`src/rtl/mul_ctrl_pkg.sv`:
```
// Shared state encoding, requester IDs and counter sizing for the multiplier
// sequencer and its round-robin arbiter.
package mul_ctrl_pkg;

  typedef enum logic [1:0] {
    ST_IDLE   = 2'd0,
    ST_SETTLE = 2'd1,
    ST_DONE   = 2'd2
  } state_t;

  localparam logic REQ_ID_MAIN = 1'b0;
  localparam logic REQ_ID_AUX  = 1'b1;

  localparam int CNT_W = 4;

  // The counter counts down to zero, so a settle of N cycles loads N-1.
  function automatic logic [CNT_W-1:0] settleLoad(input int waitCycles);
    return CNT_W'(waitCycles - 1);
  endfunction

endpackage

```
`src/rtl/mul_rr_arb2.sv`:
```
// Two-port round-robin grant logic; purely combinational, one-hot output.
module mul_rr_arb2
  import mul_ctrl_pkg::*;
(
  input  logic [1:0] i_valid,
  input  logic       i_last_grant,
  input  logic       i_enable,
  output logic [1:0] o_grant
);

  always_comb begin
    o_grant = 2'b00;
    if (i_enable) begin
      if (&i_valid) begin
        // On a tie, serve whichever port was not served last.
        if (i_last_grant == REQ_ID_AUX) begin
          o_grant = 2'b01;
        end else begin
          o_grant = 2'b10;
        end
      end else begin
        o_grant = i_valid;
      end
    end
  end

endmodule

```
`src/rtl/mul_arbiter_seq.sv`:
```
// Arbitrates two requesters onto the shared multiplier, waits for it to settle
// and returns the 64-bit product through a tagged valid/ready response port.
module mul_arbiter_seq
  import mul_ctrl_pkg::*;
#(
  parameter int WAIT_CYCLES = 2
) (
  input  logic        clock,
  input  logic        clear,
  input  logic        req0_valid,
  output logic        req0_ready,
  input  logic [31:0] req0_x,
  input  logic [31:0] req0_y,
  input  logic        req1_valid,
  output logic        req1_ready,
  input  logic [31:0] req1_x,
  input  logic [31:0] req1_y,
  output logic [31:0] mul_x,
  output logic [31:0] mul_y,
  input  logic [63:0] mul_product,
  output logic        rsp_valid,
  input  logic        rsp_ready,
  output logic        rsp_id,
  output logic [31:0] rsp_hi,
  output logic [31:0] rsp_lo,
  output logic        busy
);

  if (WAIT_CYCLES < 1 || WAIT_CYCLES > 15) begin : gBadWait
    $error("mul_arbiter_seq: WAIT_CYCLES must be within 1..15");
  end

  state_t           r_state;
  state_t           w_next_state;
  logic [CNT_W-1:0] r_cnt;
  logic             r_last_grant;
  logic [31:0]      r_mul_x;
  logic [31:0]      r_mul_y;
  logic [31:0]      r_rsp_hi;
  logic [31:0]      r_rsp_lo;
  logic             r_rsp_id;
  logic [1:0]       w_grant;
  logic             w_accept;
  logic             w_accept_id;

  mul_rr_arb2 u_arb (
    .i_valid      ({req1_valid, req0_valid}),
    .i_last_grant (r_last_grant),
    .i_enable     (r_state == ST_IDLE),
    .o_grant      (w_grant)
  );

  assign w_accept    = |w_grant;
  assign w_accept_id = w_grant[1] ? REQ_ID_AUX : REQ_ID_MAIN;

  assign req0_ready = w_grant[0];
  assign req1_ready = w_grant[1];
  assign mul_x      = r_mul_x;
  assign mul_y      = r_mul_y;
  assign rsp_hi     = r_rsp_hi;
  assign rsp_lo     = r_rsp_lo;
  assign rsp_id     = r_rsp_id;
  assign rsp_valid  = (r_state == ST_DONE);
  assign busy       = (r_state != ST_IDLE);

  always_comb begin
    w_next_state = r_state;
    case (r_state)
      ST_IDLE:   if (w_accept) w_next_state = ST_SETTLE;
      ST_SETTLE: if (r_cnt == '0) w_next_state = ST_DONE;
      ST_DONE:   if (rsp_ready) w_next_state = ST_IDLE;
      default:   w_next_state = ST_IDLE;
    endcase
  end

  // clear wins over any handshake in the same cycle and abandons the operation.
  always_ff @(posedge clock) begin
    if (clear) begin
      r_state      <= ST_IDLE;
      r_cnt        <= '0;
      r_last_grant <= REQ_ID_AUX;
      r_mul_x      <= '0;
      r_mul_y      <= '0;
      r_rsp_hi     <= '0;
      r_rsp_lo     <= '0;
      r_rsp_id     <= REQ_ID_MAIN;
    end else begin
      r_state <= w_next_state;
      if (w_accept) begin
        r_mul_x      <= w_grant[1] ? req1_x : req0_x;
        r_mul_y      <= w_grant[1] ? req1_y : req0_y;
        r_rsp_id     <= w_accept_id;
        r_last_grant <= w_accept_id;
        r_cnt        <= settleLoad(WAIT_CYCLES);
      end
      if (r_state == ST_SETTLE) begin
        if (r_cnt != '0) begin
          r_cnt <= r_cnt - CNT_W'(1);
        end else begin
          r_rsp_hi <= mul_product[63:32];
          r_rsp_lo <= mul_product[31:0];
        end
      end
    end
  end

endmodule

```
`config.mk`:
```
export PLATFORM = ihp-sg13g2
export DESIGN_NAME = mul_arbiter_seq
export DESIGN_NICKNAME = d
export VERILOG_FILES = /design/src/rtl/mul_ctrl_pkg.sv /design/src/rtl/mul_rr_arb2.sv /design/src/rtl/mul_arbiter_seq.sv
export SDC_FILE = /design/constraint.sdc
export NUM_CORES = 1
export LEC_CHECK = 0
export BUFFER_PORTS_ARGS = -buffer_cell sg13g2_buf_4
export CAP_MARGIN = 20
export CORE_MARGIN = 20
export CORE_UTILIZATION = 31
export CTS_BUF_LIST = sg13g2_buf_4 sg13g2_buf_8
export CTS_CLUSTER_DIAMETER = 50
export DETAILED_ROUTE_END_ITERATION = 6
export PLACE_DENSITY = 0.65
export SETUP_SLACK_MARGIN = 0.1
export SLEW_MARGIN = 20
export SYNTH_ARGS = -nofsm -noshare
export SYNTH_HDL_FRONTEND = slang
export SYNTH_SLANG_ARGS = --single-unit
```
`constraint.sdc`:
```
create_clock -name clock -period 3.5 [get_ports clock]
set_clock_uncertainty 0.1 [all_clocks]
set_input_delay 0.175 -clock clock [delete_from_list [all_inputs] [get_ports clock]]
set_output_delay 0.175 -clock clock [all_outputs]
set_load 0.01 [all_outputs]
```
==> results of run 1 <==
[cells in the final DEF, fill, tap and decap left out]
cell,instances
sg13g2_or4_1,1
sg13g2_dfrbpq_1,136
sg13g2_and2_1,65
sg13g2_buf_8,49
sg13g2_nand3b_1,1
sg13g2_nor2_1,2
sg13g2_or2_1,1
sg13g2_tiehi,136
sg13g2_nor3_1,1
sg13g2_and4_1,1
sg13g2_nand2_1,3
sg13g2_buf_4,329
sg13g2_nor2_2,1
sg13g2_buf_1,122
sg13g2_nor2b_2,1
sg13g2_o21ai_1,66
sg13g2_nand3_1,1
sg13g2_nand4_1,2
sg13g2_mux2_1,64
sg13g2_inv_2,2
sg13g2_nand2_2,1
sg13g2_a221oi_1,131
sg13g2_a21oi_1,5
sg13g2_dlygate4sd3_1,83
sg13g2_nand2b_1,6
sg13g2_inv_1,76
sg13g2_nor2b_1,132
[metal layers]
metal / track usage / part of all wire / up-vias
Metal5: 0 / 0.000025 / -
Metal4: 0.00111 / 0.017 / 2
Metal3: 0.154 / 0.52 / 132
Metal2: 0.177 / 0.46 / 3387
Metal1: - / - / 4012
[through the flow]
step | hold WS [ps] | setup WS [ps] | instance area, um^2
2_1_floorplan | 168 | 2410 | 14800
3_3_place_gp | 187 | 1750 | 19400
3_5_place_dp | 194 | 1700 | 19400
4_1_cts | 3.99 | 1700 | 21700
5_1_grt | 0.691 | 1520 | 22000
6_report | 34.8 | 1700 | 22000
[state kept, by name, indices dropped and copies added, names as in the netlist]
register / count
mul_x: 32
mul_y: 32
r_cnt: 4
r_last_grant: 1
r_state: 2
rsp_hi: 32
rsp_id: 1
rsp_lo: 32
[repair_timing]
action                     CTS  global route
gates resized for setup      0             0
hold endpoints to repair    65            18
setup endpoints to repair    0             0
hold buffers                65            18
[power groups by stage]
stage,clock [mW],combinational [mW],sequential (mW)
global placement,0,0.874,2.41
global route,1.67,1.02,2.41
CTS,1.59,0.930,2.39
floorplan,0,0.462,2.42
detailed placement,0,0.878,2.41
finish,1.57,0.943,2.39
[layout make-up]
class	count	area, um^2	area share
inverter	70	385	0.0175
tie	136	987	0.0449
clock buffer	49	1160	0.0526
multi-input combinational	485	5710	0.260
timing repair buffer	534	7020	0.320
sequential	136	6660	0.303
clock inverter	8	43.5	0.00198
[kinds of logic (layout without fill, tap and decap cells)]
logic type             Yosys count  after routing  synth area share
multiplexers                    64             64            0.0838
other                            1            136          0.000524
buffers and inverters          159            661             0.106
AND/OR/NAND/NOR                219            219             0.145
AO/OA/AOI/OAI                  202            202             0.184
flip-flops                     136            136             0.481
[worst paths after layout]
path                        start         end  slack [ps]  cells past startpoint
setup reg to reg         r_cnt[0]   rsp_hi[5]        1700                      7
hold / removal    mul_product[50]  rsp_hi[18]          30                      3
hold reg to reg          r_cnt[3]    r_cnt[3]         200                      1
setup / recovery         r_cnt[0]   rsp_hi[5]        1700                      7
[critical path: stages (launching register included)]
cell and delay [ps]:
sg13g2_dfrbpq_1 200, sg13g2_or4_1 270, sg13g2_nor2b_2 170, sg13g2_buf_1 150
sg13g2_buf_1 160, sg13g2_buf_1 210, sg13g2_buf_1 210, sg13g2_mux2_1 200
==> results.json, run 1 <==
{
  "critPathLaunchType": "flop",
  "postCtsSetupBuffers": 0,
  "number_of_max_fanout_violations_in_the_final_report": 1,
  "wl_per_cell_um": 28.5,
  "cts_tree": "built",
  "report.final.slew_viol_count": 0,
  "final_layout_size_suffix_gt1_frac": 0.270,
  "critical_path_data_required_time_ps": 3580,
  "maxClockFrequency_mhz": 557,
  "num-fill-cells": 2521,
  "initial_antenna_violation_count": 0,
  "tapCellCount": 0,
  "detail_route.drc_violations": 0,
  "synth_top_cells_by_count": "sg13g2_dfrbpq_1, sg13g2_nor2b_1, sg13g2_a221oi_1",
  "clockBufferDepth": 3,
  "power_switching_share": 0.206,
  "layout.cells.non_filler": 1418,
  "globalRoute.totalOverflow": 0,
  "maximum_number_of_pins_on_one_net_before_global_route_repair": 17,
  "maximum_fanout_count_along_the_critical_path": 7,
  "core_um2": 43900,
  "comb_power_share": 0.192,
  "maxCapViolCount": 0,
  "cts-buffers-inserted": 49,
  "ioPinCount": 330,
  "power.leakage_nw": 1550,
  "numPlacedInstances": 1278,
  "p_int_mw": 3.89,
  "route.final.wire_length_um": 40500,
  "grt_pass1_vias": 8181,
  "die_height_um": 251,
  "io_buffers": 329,
  "layout_min_cycle_time_ps": 1800,
  "vdd.ir_drop.worst_mv": 3.95,
  "detailroute.via_count": 7533,
  "wl_metal2_um": 18800,
  "synth_largest_type_area_fraction": 0.481,
  "finalSetupTns_ps": 0,
  "syn-cell-area_um2": 13900,
  "final_core_utilization": 0.500,
  "dieWidth_um": 251,
  "relSlewSlack": 0.897,
  "tritoncts_num_sinks": 136,
  "antenna_left": 0,
  "power_density_nw_per_um2": 223,
  "metal4WireLength_um": 707,
  "vias_per_cell": 5.31,
  "yosysSeqAreaShare": 0.481,
  "worst-slew-pin-transition_ps": 258,
  "finalSetupViolCount": 0,
  "yosys.cell_types.count": 28,
  "clock_network_power_share": 0.319,
  "cts.root.buffer_cell": "sg13g2_buf_8",
  "clkLatencyLatePin_ps": 310,
  "clk_transition_reported_paths_ps": 20,
  "floorplan.die_area_um2": 63200,
  "num_antenna_cells": 0,
  "postSynthRegisterBits": 136,
  "power_mw": 4.90,
  "yosysMostFrequentCell": "sg13g2_dfrbpq_1",
  "critical_path_class": "reg2reg",
  "drt_first_iter_violations": 432,
  "violated_checks": "fanout limit",
  "first_pass_iters": 5,
  "routabilityCongestion": 0.610,
  "power_switching_mw": 1.01,
  "synth_area_leaders": "sg13g2_dfrbpq_1, sg13g2_a221oi_1, sg13g2_nor2b_1, sg13g2_mux2_1, sg13g2_o21ai_1",
  "critical_path.endpoint_type": "flop",
  "min_path_type": "in2reg",
  "synth_top_area_cell": "sg13g2_dfrbpq_1",
  "grt_first_pass_wirelength_um": 59200,
  "synth_cells": 781,
  "global_route.usage.total": 0.0826,
  "floorplan.rows": 55,
  "warnings_from_yosys": 1,
  "syn_avg_cell_area_um2": 17.7,
  "power_frac_seq": 0.488,
  "finish.net_count": 1609,
  "ys_dominant_reg_cell": "sg13g2_dfrbpq_1",
  "worst-endpoint-arrival_ps": 1870,
  "final-hold-violation-count": 0,
  "layout_worst_path_cycle_share": 0.513,
  "initial_standard_cell_utilization_of_the_core": 0.316,
  "place.detailed.hpwl_um": 32800,
  "h-tree-depth": 5,
  "area.growth.synth_to_final_pct": 58.5,
  "setup_repair_after_global_routing_missed_its_margin": "false",
  "outcome": "finished, violations left",
  "metal3_wirelength_um": 21000
}
(Power assumes the default switching activity.)
==> run 2: changes to the inputs <==
==> constraint.sdc (replaced) <==
create_clock -name clock -period 1.8 [get_ports clock]
set_clock_uncertainty 0.1 [all_clocks]
set_input_delay 0.09 -clock clock [delete_from_list [all_inputs] [get_ports clock]]
set_output_delay 0.09 -clock clock [all_outputs]
set_load 0.01 [all_outputs]
==> run 2 against run 1 <==
Compared with the run above: the flow still finishes with violations (fanout limit); first-iteration DRC count fell by 6.9%; clock power is 93% higher; core utilization up 2.2 points; final area is 4.4% higher; via count up 3.6%.
==> results.json, run 2 (synthesis gave the netlist of run 1 again) <==
{
  "outcome": "finished, violations left",
  "violated_checks": "fanout limit",
  "clockBufferDepth": 3,
  "worst_r2r_path_depth": 5,
  "critical_path_class": "reg2out",
  "metal3_wirelength_um": 20900,
  "grt_pass1_vias": 8378,
  "final_layout_size_suffix_gt1_frac": 0.266,
  "maxCapViolCount": 0,
  "detailroute.via_count": 7802,
  "vdd.ir_drop.worst_mv": 8.02,
  "critPathLaunchType": "flop",
  "ff2ff_setup_slack_ps": 380,
  "maximum_fanout_count_along_the_critical_path": 8,
  "cts_tree": "built",
  "finalSetupTns_ps": 0,
  "route.final.wire_length_um": 41800,
  "wl_per_cell_um": 28.1,
  "critical_path.top_delay_family": "buffers and inverters",
  "maxClockFrequency_mhz": 678,
  "commonest_non_fill_non_tap_cells_in_the_layout": "sg13g2_buf_4, sg13g2_dfrbpq_1, sg13g2_tiehi",
  "routabilityCongestion": 0.612,
  "finalSetupViolCount": 0,
  "finish.net_count": 1678,
  "first_pass_iters": 5,
  "worst-slew-pin-transition_ps": 276,
  "ioPinCount": 330,
  "setup_repair_after_global_routing_missed_its_margin": "false",
  "globalRoute.totalOverflow": 0,
  "detail_route.drc_violations": 0,
  "grt_first_pass_wirelength_um": 61400,
  "num_antenna_cells": 0,
  "metal4WireLength_um": 818,
  "critical_path_data_required_time_ps": 1610,
  "critical_path.most_common_cell": "sg13g2_buf_1",
  "clk_transition_reported_paths_ps": 20,
  "floorplan.rows": 55,
  "relSlewSlack": 0.890,
  "rr_startpoint": "r_cnt[0]",
  "layout_worst_path_cycle_share": 0.819,
  "antenna_left": 0,
  "h-tree-depth": 5,
  "critical_path.endpoint_type": "output pin",
  "floorplan.die_area_um2": 63200,
  "wl_metal2_um": 20100,
  "power_mw": 9.63,
  "final_cell_area_um2": 22900,
  "timing.critical_path.to": "req0_ready",
  "critPathSlowestCell": "sg13g2_dfrbpq_1",
  "cts-buffers-inserted": 49,
  "vias_per_cell": 5.25,
  "core_um2": 43900,
  "power_density_nw_per_um2": 420,
  "final-hold-violation-count": 0,
  "critPathBufInv": 4,
  "initial_antenna_violation_count": 0,
  "combined_area_of_the_multi_input_logic_cells_um2": 5710,
  "worst_path_largest_cell_delay_ps": 190,
  "tritoncts_num_sinks": 136,
  "worst-endpoint-arrival_ps": 1280,
  "power.leakage_nw": 1530,
  "drt_first_iter_violations": 402,
  "tapCellCount": 0,
  "timing.critical_path.from": "r_state[1]",
  "placed_area_um2": 19600,
  "min_path_type": "in2reg",
  "maximum_number_of_pins_on_one_net_before_global_route_repair": 17,
  "place.detailed.hpwl_um": 33000,
  "path_cells": "nor2_2 > inv_2 > buf_1 > buf_1 > nor3_1 > buf_4",
  "timing.critical_path.depth": 6,
  "final_common_cell": "sg13g2_buf_4",
  "clkLatencyLatePin_ps": 300,
  "area.growth.synth_to_final_pct": 65.5,
  "die_height_um": 251,
  "r2r-end": "rsp_hi[23]",
  "register_area_um2": 6660,
  "global_route.usage.total": 0.0853,
  "number_of_max_fanout_violations_in_the_final_report": 1,
  "initial_standard_cell_utilization_of_the_core": 0.316,
  "io_buffers": 329,
  "report.final.slew_viol_count": 0,
  "dieWidth_um": 251,
  "whs_ps": 35.3,
  "num-fill-cells": 2418,
  "post_cts_resize_count": 0,
  "layout_min_cycle_time_ps": 1470,
  "cts.root.buffer_cell": "sg13g2_buf_8"
}
## run 2: cell count changes in the layout (fill, tap and decap cells not counted), sizes merged
| cell | change |
|---|---|
| dlygate4sd3 | +46 |
| buf | +23 |
## run 2: final cells by class
class                      instances  share of cell area
clock buffer                      49              0.0504
clock inverter                     8             0.00190
inverter                          70              0.0168
multi-input combinational        485               0.249
sequential                       136               0.291
tie                              136              0.0430
timing repair buffer             603               0.348
## run 2: metrics by stage
stage / util / cells / setup WS, ps
floorplan: - / 916 / 707
global placement: 0.447 / 1301 / 396
detailed placement: 0.447 / 1301 / 350
CTS: 0.522 / 1487 / 315
global route: 0.522 / 1487 / 174
finish: 0.522 / 1487 / 326
## run 2: worst register-to-register path, stage delays in order (launching register included)
cell,delay [ps]
sg13g2_dfrbpq_1,200
sg13g2_or4_1,270
sg13g2_nor2b_2,160
sg13g2_buf_8,130
sg13g2_buf_1,210
sg13g2_mux2_1,210
## run 2: power breakdown
| part | total [mW] | switching, mW | internal, mW |
|---|---|---|---|
| registers | 4.66 | 0.126 | 4.53 |
| clock network | 3.03 | 1.02 | 2.00 |
| logic | 1.95 | 0.836 | 1.11 |
## run 2: routing by layer
layer | track usage | share of wire
Metal5 | 0 | 0
Metal4 | 0 | 0.020
Metal3 | 0.151 | 0.50
Metal2 | 0.194 | 0.48
## run 2: how the worst min path moves through the flow
stage,start,to,depth (start not counted)
after CTS,req1_x[9],mul_x[9],4
after global placement,req0_y[28],mul_y[28],3
after detailed placement,req0_x[2],mul_x[2],3
after floorplan,req0_x[0],mul_x[0],2
after global routing,req1_y[30],mul_y[30],4
final,req1_x[17],mul_x[17],4
## run 2: repair_timing
| item | in CTS | in global routing |
|---|---|---|
| setup buffers | 0 | 0 |
| hold buffers | 129 | 0 |
| hold endpoints to repair | 129 | 0 |
| setup endpoints to repair | 0 | 0 |
==> run 3: changes to the inputs <==
==> constraint.sdc (replaced) <==
create_clock -name clock -period 1.53 [get_ports clock]
set_clock_uncertainty 0.1 [all_clocks]
set_input_delay 0.0765 -clock clock [delete_from_list [all_inputs] [get_ports clock]]
set_output_delay 0.0765 -clock clock [all_outputs]
set_load 0.01 [all_outputs]
==> run 3 against run 2 <==
Compared with the run above: the run still ends with fanout limit unresolved; sequential share of layout area down 0.22 points; wire length is 2.5% higher; via count up 1.7%; critical path depth is the same; combinational power increased by 19%; sequential power rose by 18%; first-iteration DRC count shrank 5.7%; largest power group unchanged.
==> results.json, run 3 (synthesis gave the netlist of run 1 again) <==
{
  "outcome": "finished, violations left",
  "violated_checks": "fanout limit",
  "finish.net_count": 1685,
  "critical_path.endpoint_type": "flop",
  "worst-slew-pin-transition_ps": 201,
  "layout_worst_path_cycle_share": 0.870,
  "cts_tree": "built",
  "place.detailed.hpwl_um": 33700,
  "tapCellCount": 0,
  "maxCapViolCount": 0,
  "first_pass_iters": 5,
  "whs_ps": 18.4,
  "initial_standard_cell_utilization_of_the_core": 0.316,
  "floorplan.die_area_um2": 63200,
  "area.growth.synth_to_final_pct": 66.8,
  "hold_end": "mul_y[13]",
  "maximum_fanout_count_along_the_critical_path": 8,
  "min_path_type": "in2reg",
  "r2r-end": "rsp_hi[31]",
  "detailroute.via_count": 7934,
  "cts.root.buffer_cell": "sg13g2_buf_8",
  "relSlewSlack": 0.920,
  "critical_path_class": "reg2reg",
  "global_route.usage.total": 0.0885,
  "detail_route.drc_violations": 0,
  "core_um2": 43900,
  "report.final.slew_viol_count": 0,
  "maxClockFrequency_mhz": 751,
  "io_buffers": 329,
  "placed_area_um2": 19800,
  "tritoncts_num_sinks": 136,
  "dieWidth_um": 251,
  "num_antenna_cells": 0,
  "final-hold-violation-count": 0,
  "maximum_number_of_pins_on_one_net_before_global_route_repair": 17,
  "clkLatencyLatePin_ps": 300,
  "num-fill-cells": 2387,
  "critPathLaunchType": "flop",
  "clk_transition_reported_paths_ps": 20,
  "power_density_nw_per_um2": 493,
  "initial_antenna_violation_count": 0,
  "h-tree-depth": 5,
  "register_area_um2": 6660,
  "final_cell_area_um2": 23100,
  "commonest_non_fill_non_tap_cells_in_the_layout": "sg13g2_buf_4, sg13g2_dfrbpq_1, sg13g2_tiehi",
  "rr_startpoint": "r_cnt[0]",
  "power.leakage_nw": 1520,
  "clockBufferDepth": 3,
  "drt_first_iter_violations": 379,
  "antenna_left": 0,
  "die_height_um": 251,
  "setup_repair_after_global_routing_missed_its_margin": "true",
  "finalSetupViolCount": 0,
  "ff2ff_setup_slack_ps": 200,
  "combined_area_of_the_multi_input_logic_cells_um2": 5710,
  "finalSetupTns_ps": 0,
  "power_mw": 11.4,
  "final_layout_size_suffix_gt1_frac": 0.275,
  "route.final.wire_length_um": 42800,
  "ioPinCount": 330,
  "wl_per_cell_um": 28.6,
  "critical_path_data_required_time_ps": 1610,
  "layout_min_cycle_time_ps": 1330,
  "globalRoute.totalOverflow": 0,
  "grt_first_pass_wirelength_um": 63600,
  "vdd.ir_drop.worst_mv": 7.37,
  "worst_r2r_path_depth": 6,
  "vias_per_cell": 5.31,
  "final_common_cell": "sg13g2_buf_4",
  "worst-endpoint-arrival_ps": 1410,
  "grt_pass1_vias": 8711,
  "routabilityCongestion": 0.618,
  "number_of_max_fanout_violations_in_the_final_report": 1,
  "cts-buffers-inserted": 49,
  "hold_depth": 4,
  "floorplan.rows": 55,
  "worstHoldStart": "req1_y[13]"
}
## run 3: cell types whose count changed in the layout (fill, tap and decap cells not counted), sizes merged
cell / delta
dlygate4sd3: +1
buf: +6
## run 3: final cells by class
cell class                      instances  share of cell area
Timing Repair Buffer                  610               0.353
Clock buffer                           49              0.0500
Tie cell                              136              0.0427
Clock inverter                          8             0.00188
Inverter                               70              0.0166
Sequential cell                       136               0.288
Multi-Input combinational cell        485               0.247
## run 3: timing repair
action | 4_1_cts | 5_1_grt
setup buffers | 2 | 1
endpoints found under the hold margin | 129 | 0
gates resized for setup | 0 | 2
setup endpoints to repair | 1 | 22
pin swaps | 1 | 0
hold buffers | 130 | 0
## run 3: worst max path at each step
| stage | cells past startpoint | to | slack (ps) | startpoint |
|---|---|---|---|---|
| finish | 6 | rsp_hi[31] | 200 | r_cnt[0] |
| global route | 6 | rsp_hi[10] | 100 | r_cnt[0] |
| CTS | 5 | rsp_lo[13] | 130 | r_cnt[0] |
| detailed placement | 5 | rsp_lo[13] | 130 | r_cnt[0] |
| global placement | 5 | rsp_lo[10] | 160 | r_cnt[0] |
| floorplan | 6 | rsp_hi[0] | 440 | r_state[0] |
## run 3: per-stage QoR
stage | setup WS, ps | util | cells
6_report | 198 | 0.526 | 1494
5_1_grt | 95.7 | 0.526 | 1494
4_1_cts | 128 | 0.526 | 1493
3_5_place_dp | 133 | 0.450 | 1304
3_3_place_gp | 159 | 0.450 | 1302
2_1_floorplan | 437 | - | 916
## run 3: critical path, cell delays in order (launching register included)
cell             delay [ps]
sg13g2_dfrbpq_1         210
sg13g2_or4_1            270
sg13g2_nor2b_2          100
sg13g2_buf_2            110
sg13g2_buf_8             80
sg13g2_buf_1            140
sg13g2_mux2_1           190
## run 3: power by group
group          total (mW)  internal, mW  switching [mW]
Combinational        2.33          1.34           0.992
Clock                3.57          2.36            1.22
Sequential           5.48          5.33           0.149
## run 3: layer usage
layer | routed length [um] | GRT usage
Metal5 | 0 | 0
Metal2 | 20800 | 0.201
Metal4 | 881 | 0.00215
Metal3 | 21100 | 0.155
